`config.mk`:
```
export PLATFORM = ihp-sg13g2
export DESIGN_NAME = param_counter
export DESIGN_NICKNAME = d
export VERILOG_FILES = /design/src/rtl/param_counter_pkg.sv /design/src/rtl/param_counter_fsm.sv /design/src/rtl/param_counter.sv
export SDC_FILE = /design/constraint.sdc
export NUM_CORES = 1
export LEC_CHECK = 0
export ABC_CLOCK_PERIOD_IN_PS = 2000
export BUFFER_PORTS_ARGS = -buffer_cell sg13g2_buf_2
export CAP_MARGIN = 20
export CORE_AREA = 18 18 81 84
export DETAILED_ROUTE_END_ITERATION = 8
export DIE_AREA = 0 0 99 102
export HOLD_SLACK_MARGIN = 0.05
export REMOVE_ABC_BUFFERS = 1
export SLEW_MARGIN = 0
export SYNTH_ARGS = -nofsm -noshare
export SYNTH_HDL_FRONTEND = slang
export SYNTH_HIERARCHICAL = 1
export SYNTH_SLANG_ARGS = --single-unit
export TNS_END_PERCENT = 10
```
`constraint.sdc`:
```
create_clock -name clk -period 2 [get_ports clk]
set_clock_uncertainty 0.2 [all_clocks]
set_input_delay 0.1 -clock clk [delete_from_list [all_inputs] [get_ports clk]]
set_output_delay 0.1 -clock clk [all_outputs]
set_load 0.03 [all_outputs]
```
`src/rtl/param_counter_pkg.sv`:
```
// Shared types and helpers for the modulo-N up/down counter.
// Holds the FSM state encoding and the direction-dependent terminal value.
package param_counter_pkg;

  typedef enum logic [1:0] {
    IDLE = 2'b00,
    RUN  = 2'b01,
    DONE = 2'b10
  } state_e;

  // Terminal value of a count in the given direction; the caller narrows it to its own width.
  function automatic longint terminal_val(input logic up, input longint modulus);
    return up ? (modulus - 1) : 64'sd0;
  endfunction

endpackage

```
`src/rtl/param_counter_fsm.sv`:
```
// IDLE/RUN/DONE sequencer for the counter.
// It owns the wrap and busy registers. Latency 1. There is no backpressure; en only stalls the count.
module param_counter_fsm
  import param_counter_pkg::*;
(
  input  logic clk,
  input  logic reset_n,
  input  logic oneshot,
  input  logic start,
  input  logic en,
  input  logic at_terminal,
  input  logic load,
  output logic count_en,
  output logic wrap,
  output logic busy
);

  state_e state;
  state_e state_nxt;
  logic   wrap_nxt;
  logic   step_req;

  always_comb begin
    state_nxt = state;
    wrap_nxt  = 1'b0;
    count_en  = 1'b0;
    // Any load strobe, even an ignored out-of-range one, suppresses the step and any wrap.
    step_req  = en && !load;

    if (!oneshot) begin
      state_nxt = IDLE;
      count_en  = step_req;
      wrap_nxt  = step_req && at_terminal;
    end else if (start) begin
      state_nxt = RUN;
    end else if ((state == RUN) && step_req) begin
      if (at_terminal) begin
        state_nxt = DONE;
        wrap_nxt  = 1'b1;
      end else begin
        count_en = 1'b1;
      end
    end
  end

  always_ff @(posedge clk or negedge reset_n) begin
    if (!reset_n) begin
      state <= IDLE;
      wrap  <= 1'b0;
      busy  <= 1'b0;
    end else begin
      state <= state_nxt;
      wrap  <= wrap_nxt;
      busy  <= (state_nxt == RUN);
    end
  end

endmodule

```
`src/rtl/param_counter.sv`:
```
// Parametrised modulo-MODULUS up/down counter with load, enable and one-shot mode. Latency 1. No backpressure.
// The PCOUNTER_LOAD_CLAMP_EN macro makes an out-of-range load clamp to MODULUS-1 instead of being ignored.
module param_counter
  import param_counter_pkg::*;
#(
  parameter int     WIDTH   = 4,
  parameter longint MODULUS = 16
)
(
  input  logic             clk,
  input  logic             reset_n,
  input  logic             en,
  input  logic             up,
  input  logic             load,
  input  logic [WIDTH-1:0] load_val,
  input  logic             oneshot,
  input  logic             start,
  output logic [WIDTH-1:0] q,
  output logic             wrap,
  output logic             busy
);

  localparam logic [WIDTH:0] MAX_VAL = (WIDTH+1)'(MODULUS - 1);
  localparam logic [WIDTH:0] ONE     = (WIDTH+1)'(1);

  logic [WIDTH:0] q_ext;
  logic [WIDTH:0] term_ext;
  logic [WIDTH:0] start_ext;
  logic [WIDTH:0] step_ext;
  logic [WIDTH:0] load_ext;
  logic [WIDTH:0] q_nxt_ext;
  logic           at_terminal;
  logic           load_ok;
  logic           count_en;

  // One extra bit of headroom lets MODULUS reach 2**WIDTH without overflowing the compare.
  always_comb begin
    q_ext       = {1'b0, q};
    term_ext    = (WIDTH+1)'(terminal_val(up, MODULUS));
    start_ext   = up ? '0 : MAX_VAL;
    at_terminal = (q_ext == term_ext);

    if (at_terminal) begin
      step_ext = start_ext;
    end else if (up) begin
      step_ext = q_ext + ONE;
    end else begin
      step_ext = q_ext - ONE;
    end

`ifdef PCOUNTER_LOAD_CLAMP_EN
    load_ok  = load;
    load_ext = ({1'b0, load_val} > MAX_VAL) ? MAX_VAL : {1'b0, load_val};
`else
    load_ok  = load && ({1'b0, load_val} <= MAX_VAL);
    load_ext = {1'b0, load_val};
`endif

    if (load_ok) begin
      q_nxt_ext = load_ext;
    end else if (oneshot && start) begin
      q_nxt_ext = start_ext;
    end else if (count_en) begin
      q_nxt_ext = step_ext;
    end else begin
      q_nxt_ext = q_ext;
    end
  end

  always_ff @(posedge clk or negedge reset_n) begin
    if (!reset_n) begin
      q <= '0;
    end else begin
      q <= WIDTH'(q_nxt_ext);
    end
  end

  param_counter_fsm u_fsm (
    .clk         (clk),
    .reset_n     (reset_n),
    .oneshot     (oneshot),
    .start       (start),
    .en          (en),
    .at_terminal (at_terminal),
    .load        (load),
    .count_en    (count_en),
    .wrap        (wrap),
    .busy        (busy)
  );

  a_q_in_range: assert property (@(posedge clk) disable iff (!reset_n) ({1'b0, q} <= MAX_VAL));

endmodule

```
==> run metrics, run 1 <==
Synth area leaders dfrbpq_1 40%, o21ai_1 8.3%, a21oi_1 5.5%; vias in the first global route 570; largest family of logic cells by synthesized area simple AND/OR/NAND/NOR gates; share of cells above drive strength 1 24.2%; synthesized instance count 68; n_taps 0; post-cts resize count 0; worst relative slew slack 91.6%; largest net degree at the start of global routing 9; Crit Path Max Fanout 5; diode count 0; reg2reg path depth 10; Core ar. 0.00401 mm²; Metal3 wire length 794 µm; gr usage total 3.09%; minimum clock period 1.85 ns; FILL cells 277; Avg WL per Cell 20.4 µm; Yosys top cell by area dfrbpq_1; Root Driver buf_2; Final Hold Viols 0; placed wire-length estimate 1.60 mm; Synth top area share 39.7%; H-tree depth 1; total power 0.000384 W; LEAKAGE 174 nW; Worst-path clk slew 0.05 ns; Worst Hold Depth 4; post-synthesis sequential area ratio 39.7%; Simple-Gate Fraction of Synth Area 32.9%; main flop type after synthesis dfrbpq_1; CTS Buffer Depth 2; initial drt markers 42; Vias/cell 5.38; Max IR drop VDD 0.890 mV; max-fanout violation count 0; number of nets still failing antenna checks after routing 0; TritonCTS buffer count 3; synthesis-to-layout area growth 32.7%; 1st-pass router iterations 4; Worst path slowest cell dlygate4sd3_1; commonest cells in the netlist 9 x o21ai_1, 8 x dfrbpq_1, 6 x a21oi_1, 6 x nand2_1; Worst Path Arrival 1.69 ns; final core occ 32.7%; # clock sinks 8; I/O Buffers 16; status finished clean; CTS tree done; initial antenna violation count 0; synth unique cells 24; routability congestion estimate 0.451; vias 533; RSZ-0062 raised after global routing no; hold_buf cts 9; Synth Area per Inst 14.5 µm²; crit path capture type register; global-route wire length before repair 3.43 mm; mux cell area share after synthesis 3.86%; Final TNS setup 0 ns; class of the worst hold path in2reg; Seq cells post-synth 8; Die W 99 µm; Critical Path Start Type register; DIE AREA 0.0101 mm²; Final Max Slew Viols 0; Cell Area, Synth 987 µm²; Ports 17; wire length on Metal2 1.20 mm; max cap viols 0; Rows 17; Clock Latency Late Sink 0.16 ns; XOR/XNOR share of the synthesized area 1.47%; Pwr Density 293 mW/mm²; Ys Warns 4; actual slew at the worst max-slew pin 0.210 ns; Largest stage delay, worst path 0.37 ns; Metal4 routed WL 21 µm; DRC Markers 0; CP required 1.85 ns; Nets 112; top-count cell post-synth o21ai_1; cell mode on critical path a21oi_1; starting density of the core 24.6%; WS Path Type reg2reg; drt total wl 2.02 mm; Fmax 542 MHz; worst-path cell chain and4_1 -> mux2_2 -> nor2_1 -> nand2_1 -> a21oi_1 -> nand3b_1 -> a21oi_1 -> o21ai_1 -> a22oi_1 -> dlygate4sd3_1; setup repair bufs after CTS 0; # setup viols final 0; Final period util 92.3%; post-synthesis compound-gate area fraction 16.0%; grt ovf 0; die height 102 µm
## sequential cells by signal, summed over array words and instances, names as in the netlist
| signal | cells |
|---|---|
| u_fsm/state | 2 |
| u_fsm/wrap | 1 |
| u_fsm/busy | 1 |
| q | 4 |
## logic make-up (layout without fill, tap and decap cells)
| kind of cell | Yosys count | in the layout |
|---|---|---|
| AOI/OAI and AO/OA | 17 | 17 |
| xor gates and xnor gates | 1 | 1 |
| buffers and inverters | 7 | 38 |
| DFF | 8 | 8 |
| muxes | 2 | 2 |
| and+or+nand+nor | 33 | 33 |
## worst max-delay path, delay by kind of cell, from the launching register on
family	cells	cell delay, ns
mux	1	0.14
flops	1	0.22
buf+inv	1	0.37
simple gates	4	0.37
compound gates	4	0.44
## layout make-up
| cell class | instances | area [µm²] | share of cell area (%) |
|---|---|---|---|
| timing repair buffer | 30 | 328 | 25.1 |
| inverter | 5 | 27.2 | 2.08 |
| multi-input combinational | 53 | 535 | 40.9 |
| sequential | 8 | 392 | 29.9 |
| clock buffer | 3 | 27.2 | 2.08 |
## report_power, final
part	switching (W)	internal [W]	total, W
Sequential	0.00000625	0.000226	0.000232
Clock	0.0000362	0.0000297	0.0000660
Combinational	0.0000430	0.0000424	0.0000855
Total	0.0000854	0.000298	0.000384
## per-stage QoR
stage / hold WS, ns / std cells / cell area, µm² / worst slack, ns
5_1_grt: 0.0843 / 99 / 1310 / 0.00262
6_report: 0.0637 / 99 / 1310 / 0.154
3_3_place_gp: 0.0663 / 87 / 1140 / 0.535
2_1_floorplan: -0.0260 / 66 / 954 / 0.458
3_5_place_dp: 0.0681 / 87 / 1140 / 0.462
4_1_cts: 0.0652 / 99 / 1310 / 0.149
## worst paths after layout
kind / from / end / slack [ns]
worst min-delay path: load / q[0] / 0.06
worst max-delay path: q[2] / q[1] / 0.15
min in group asynchronous: reset_n / u_fsm/state[1] / 0.36
worst min register to register: u_fsm/state[0] / u_fsm/state[1] / 0.11
worst max register to register: q[2] / q[1] / 0.15
max in group asynchronous: reset_n / q[2] / 1.21
## per-layer routing
metal | GRT usage (%) | vias to the layer above | share of wire [%]
Metal4 | 0 | 0 | 1.0
Metal5 | 0 | - | 0
Metal1 | - | 305 | -
Metal3 | 4.53 | 2 | 39
Metal2 | 8.18 | 226 | 60
## layout by cell type, fill, tap and decap left out, types with 2 or more instances in the layout
cell and count:
buf_2 19, o21ai_1 9, dlygate4sd3_1 9, dfrbpq_1 8
nand2_1 6, a21oi_1 6, nand2b_1 5, inv_1 5
buf_1 5, nor3_1 4, nor2b_1 4, nor2_1 3
and2_1 2, nand3b_1 2, a22oi_1 2
Power figures use the tool's default switching activity.
==> run 2, diff against run 1 <==
- BUFFER_PORTS_ARGS: -buffer_cell sg13g2_buf_2 -> -buffer_cell sg13g2_buf_4
- PLACE_DENSITY: unset -> 0.45
==> run 2 against run 1 <==
Net effect:
- wire length rose by 5.3%
- combinational power rose by 18%
- via count rose by 2.3%
- clock-buffer cell count did not move
- highest routed layer is now Metal3
- critical path depth did not move
- utilization rose by 3.7 points
- largest power group unchanged
- critical endpoint unchanged
- power rose by 4.4%
- hold slack got worse by 0.0074 ns
==> run metrics, run 2 (synthesis gave the netlist of run 1 again) <==
status finished clean; Final Hold Viols 0 (unchanged); vias in the first global route 579 (+1.6%); Root Driver buf_2; # clock sinks 8 (unchanged); Avg WL per Cell 20.8 µm (+2.2%); R2R Path Start q[0]; Post-Layout Inst Area 0.00146 mm² (+11%); worst relative slew slack 92.5% (+0.91 points); most common cell after layout, fill and taps aside buf_4; gr usage total 3.08% (-0.010 points); Max IR drop VDD 4.38 mV (+390%); minimum clock period 1.82 ns (-0.0297 ns); max reg flops 4 (unchanged); # setup viols final 0 (unchanged); Ports 17 (unchanged); largest reg by FF count q; most frequent cells in the layout 16 x buf_4, 12 x dlygate4sd3_1, 9 x o21ai_1, 8 x dfrbpq_1, 6 x nand2_1; die height 102 µm (unchanged); drt total wl 2.12 mm (+5.3%); Register Area 392 µm² (unchanged); global-route wire length before repair 3.38 mm (-1.3%); initial drt markers 12 (-71%); Crit Path Max Fanout 7 (+2); crit path capture type register; R2R Path End q[1]; H-tree depth 1 (unchanged); FILL cells 272 (-1.8%); LEAKAGE 166 nW (-4.1%); RSZ-0062 raised after global routing no; Die W 99 µm (unchanged); cell area after placement 0.00122 mm² (+7.0%); setup repair bufs after CTS 0 (unchanged); max cap viols 0 (unchanged); R2R setup slack 0.18 ns (+0.03 ns); diode count 0 (unchanged); CP required 1.84 ns (about the same); Clock Latency Late Sink 0.15 ns (about the same); Worst Path Arrival 1.66 ns (-0.03 ns); Final Max Slew Viols 0 (unchanged); Fmax 551 MHz (+1.6%); 1st-pass router iterations 2 (-2); I/O Buffers 16 (unchanged); share of cells above drive strength 1 24.5% (+0.27 points); largest net degree at the start of global routing 9 (unchanged); Worst-path clk slew 0.05 ns (about the same); Vias/cell 5.34 (-0.76%); Pwr Density 275 mW/mm² (-6.2%); max-fanout violation count 0 (unchanged); final critical-path setup slack 0.184 ns (+0.0297 ns); TritonCTS buffer count 3 (unchanged); grt ovf 0 (unchanged); Critical Path Start Type register; initial antenna violation count 0 (unchanged); n_taps 0 (unchanged); WS Path Type reg2reg; vias 545 (+2.3%); placed wire-length estimate 1.65 mm (+3.0%); routability congestion estimate 0.494 (+9.6%); number of nets still failing antenna checks after routing 0 (unchanged); CTS Buffer Depth 2 (unchanged); Core ar. 0.00401 mm² (unchanged); DRC Markers 0 (unchanged); Worst Hold Path EP q[2]; Worst Hold Depth 4 (unchanged); class of the worst hold path in2reg; pre-CTS setup slack 0.447 ns (-0.0152 ns); starting density of the core 24.6% (unchanged); DIE AREA 0.0101 mm² (unchanged); Final period util 90.8% (-1.5 points); Rows 17 (unchanged); Final TNS setup 0 ns (unchanged); Nets 115 (+2.7%); CTS tree done; reg2reg path depth 10 (unchanged); synthesis-to-layout area growth 47.8%; biggest regs q (4), u_fsm/state (2); min-delay src up; Fin Hold WS 0.0564 ns (-0.00735 ns); Multi-input gate area 541 µm² (+1.0%); actual slew at the worst max-slew pin 0.187 ns (-0.0228 ns)
[run 2: critical path: stages (launching register included)]
cell	delay, ns
dfrbpq_1	0.23
and4_1	0.13
mux2_2	0.14
nor2_1	0.07
nand2_1	0.07
a21oi_2	0.14
nand3b_1	0.11
a21oi_1	0.08
o21ai_1	0.07
a22oi_1	0.08
dlygate4sd3_1	0.37
[run 2: what timing repair did]
item                                    CTS  global route
gates resized for setup                   0             2
endpoints found under the setup margin    0             2
endpoints found under the hold margin    16             0
hold buffers                             13             0
[run 2: how the worst max path moves through the flow]
stage / startpoint / slack, ns / end
2_1_floorplan: q[0] / 0.46 / q[2]
3_3_place_gp: q[2] / 0.45 / q[2]
3_5_place_dp: q[2] / 0.45 / q[2]
4_1_cts: load_val[3] / 0.03 / q[3]
5_1_grt: q[2] / 0.05 / q[1]
6_report: q[0] / 0.18 / q[1]
[run 2: stage by stage]
step	util (%)	total power, W	std cells
4_1_cts	36.3	0.000405	102
6_report	36.4	0.000401	102
5_1_grt	36.4	0.000421	102
3_5_place_dp	30.3	0.000319	86
3_3_place_gp	30.3	0.000319	86
2_1_floorplan	-	0.000279	66
[run 2: final cells by class]
class | count | area share [%]
Sequential cell | 8 | 26.9
Clock buffer | 3 | 1.87
Inverter | 5 | 1.87
Timing Repair Buffer | 33 | 32.3
Multi-Input combinational cell | 53 | 37.1
[run 2: report_power, final]
part           switching (W)  internal (W)   total, W
combinational      0.0000435     0.0000571   0.000101
sequential        0.00000772      0.000226   0.000234
clock              0.0000367     0.0000297  0.0000665
total              0.0000879      0.000313   0.000401
[run 2: per-layer routing]
layer   vias to the layer above  global-route usage [%]  wire length, µm
Metal1                      312                       -                -
Metal2                      233                    7.01             1080
Metal3                        0                    5.43             1040
Metal4                        0                       0                0
Metal5                        -                       0                0
==> run 3, diff against run 2 <==
==> constraint.sdc (replaced) <==
create_clock -name clk -period 2 [get_ports clk]
set_clock_uncertainty 0.2 [all_clocks]
set_input_delay 0.3 -clock clk [delete_from_list [all_inputs] [get_ports clk]]
set_output_delay 0.3 -clock clk [all_outputs]
set_load 0.03 [all_outputs]
==> run 3 against run 2 <==
Net effect:
- utilization is 5.4 points lower
- die area stayed put
- clock power is 5.1% lower
- power is 5.6% lower
- first-iteration DRC count grew to 2.8 times the previous value
- clock-buffer cell count stayed put
- wire length is 9.7% lower
- cell count is 13% lower
- critical path type unchanged
- largest cell class unchanged
==> run metrics, run 3 (synthesis gave the netlist of run 1 again) <==
Core ar. 0.00401 mm² (unchanged); CTS tree done; share of cells above drive strength 1 27.0% (+2.5 points); DRC Markers 0 (unchanged); class of the worst hold path in2reg; CTS Buffer Depth 2 (unchanged); FILL cells 283 (+4.0%); routability congestion estimate 0.492 (-0.44%); Largest stage delay, worst path 0.25 ns (-0.12 ns); Ports 17 (unchanged); Pwr Density 304 mW/mm² (+11%); Final Hold Viols 0 (unchanged); actual slew at the worst max-slew pin 0.232 ns (+0.0447 ns); Metal4 routed WL 7 µm (+7 µm); number of nets still failing antenna checks after routing 0 (unchanged); Die W 99 µm (unchanged); Max IR drop VDD 0.735 mV (-83%); most frequent cells in the layout 16 x buf_4, 9 x o21ai_1, 8 x dfrbpq_1, 6 x nand2_1, 6 x a21oi_1; hold_buf cts 0 (-13); Final Max Slew Viols 0 (unchanged); Worst path slowest cell dfrbpq_1; # setup viols final 0 (unchanged); diode count 0 (unchanged); largest net degree at the start of global routing 9 (unchanged); vias in the first global route 524 (-9.5%); Critical Path Start Type register; n_taps 0 (unchanged); die height 102 µm (unchanged); DIE AREA 0.0101 mm² (unchanged); placed wire-length estimate 1.57 mm (-4.6%); max-fanout violation count 0 (unchanged); 1st-pass router iterations 4 (+2); synthesis-to-layout area growth 25.9%; Worst-path clk slew 0.05 ns (about the same); gr usage total 2.97% (-0.10 points); initial antenna violation count 0 (unchanged); Fmax 595 MHz (+8.0%); Crit Path Max Fanout 6 (-1); TritonCTS buffer count 3 (unchanged); RSZ-0062 raised after global routing no; WS Path Type reg2reg; status finished clean; Rows 17 (unchanged); Nets 102 (-11%); drt total wl 1.92 mm (-9.7%); CP required 1.84 ns (about the same); Post-Place Cells 86 (unchanged); minimum clock period 1.68 ns (-0.134 ns); setup repair bufs after CTS 0 (unchanged); Final period util 84.1% (-6.7 points); Top Layer Used Metal4; starting density of the core 24.6% (unchanged); vias 509 (-6.6%); post-cts resize count 0 (unchanged); crit path capture type register; worst-path cell chain buf_1 -> nor4_2 -> mux2_2 -> nor2_1 -> nand2_1 -> a21oi_1 -> inv_1 -> a21oi_1 -> mux2_1 -> nor2_1; grt ovf 0 (unchanged); LEAKAGE 178 nW (+6.7%); R2R Path Start q[0]; wire length on Metal2 919 µm (-15%); largest reg by FF count q; Vias/cell 5.72 (+7.0%); Metal3 wire length 989 µm (-4.8%); H-tree depth 1 (unchanged); most common cell after layout, fill and taps aside buf_4; final core occ 31.0% (-5.4 points); Clock Latency Late Sink 0.15 ns (about the same); Root Driver buf_2; worst relative slew slack 90.8% (-1.8 points); Final TNS setup 0 ns (unchanged); Final Non-Filler Cells 89 (-13%); max reg flops 4 (unchanged); Worst Path Arrival 1.52 ns (-0.14 ns); biggest regs q (4), u_fsm/state (2); Worst Setup SP q[0]; max cap viols 0 (unchanged); I/O Buffers 16 (unchanged); initial drt markers 34 (+22); global-route wire length before repair 3.16 mm (-6.6%); # clock sinks 8 (unchanged); min-delay src load_val[0]; Avg WL per Cell 21.5 µm (+3.5%)
-- run 3: changes by cell type in the layout (fill, tap and decap cells not counted), sizes merged --
cell,before,now
dlygate4sd2,1,0
dlygate4sd3,12,0
-- run 3: worst paths after layout --
path                             endpoint  slack (ns)  cells past startpoint
setup / recovery                     q[2]        0.32                     10
hold reg to reg            u_fsm/state[1]        0.11                      2
max in group asynchronous  u_fsm/state[0]        1.41                      1
hold / removal                       q[0]        0.11                      3
min in group asynchronous            q[0]        0.16                      1
setup reg to reg                     q[2]        0.32                     10
-- run 3: power breakdown --
group,switching [W],internal (W)
sequential,0.00000732,0.000226
combinational,0.0000407,0.0000408
clock,0.0000333,0.0000296
total,0.0000813,0.000297
-- run 3: cell type report --
cell class                      instances  area [µm²]  area share (%)
Timing Repair Buffer                   20         261            21.0
Inverter                                5        27.2            2.19
Sequential cell                         8         392            31.5
Clock buffer                            3        27.2            2.19
Multi-Input combinational cell         53         535            43.1
-- run 3: worst max-delay path, delay by kind of cell (launching register included) --
kind | cells | cell delay [ns]
simple gates | 4 | 0.24
flops | 1 | 0.25
buf+inv | 2 | 0.25
mux | 2 | 0.32
compound gates | 2 | 0.31
-- run 3: per-stage QoR --
stage,cell area [µm²],worst slack [ns],hold WS [ns],total power (W)
after floorplan,954,0.458,0.0816,0.000279
after global placement,1220,0.335,0.100,0.000319
final,1240,0.318,0.108,0.000378
after global routing,1240,0.145,0.105,0.000396
after detailed placement,1220,0.300,0.103,0.000318
after CTS,1240,0.290,0.102,0.000382
-- run 3: per-layer routing --
layer | track usage, % | up-vias
Metal3 | 5.50 | 2
Metal4 | 0 | 0
Metal2 | 6.44 | 221
Metal1 | - | 286
Metal5 | 0 | -
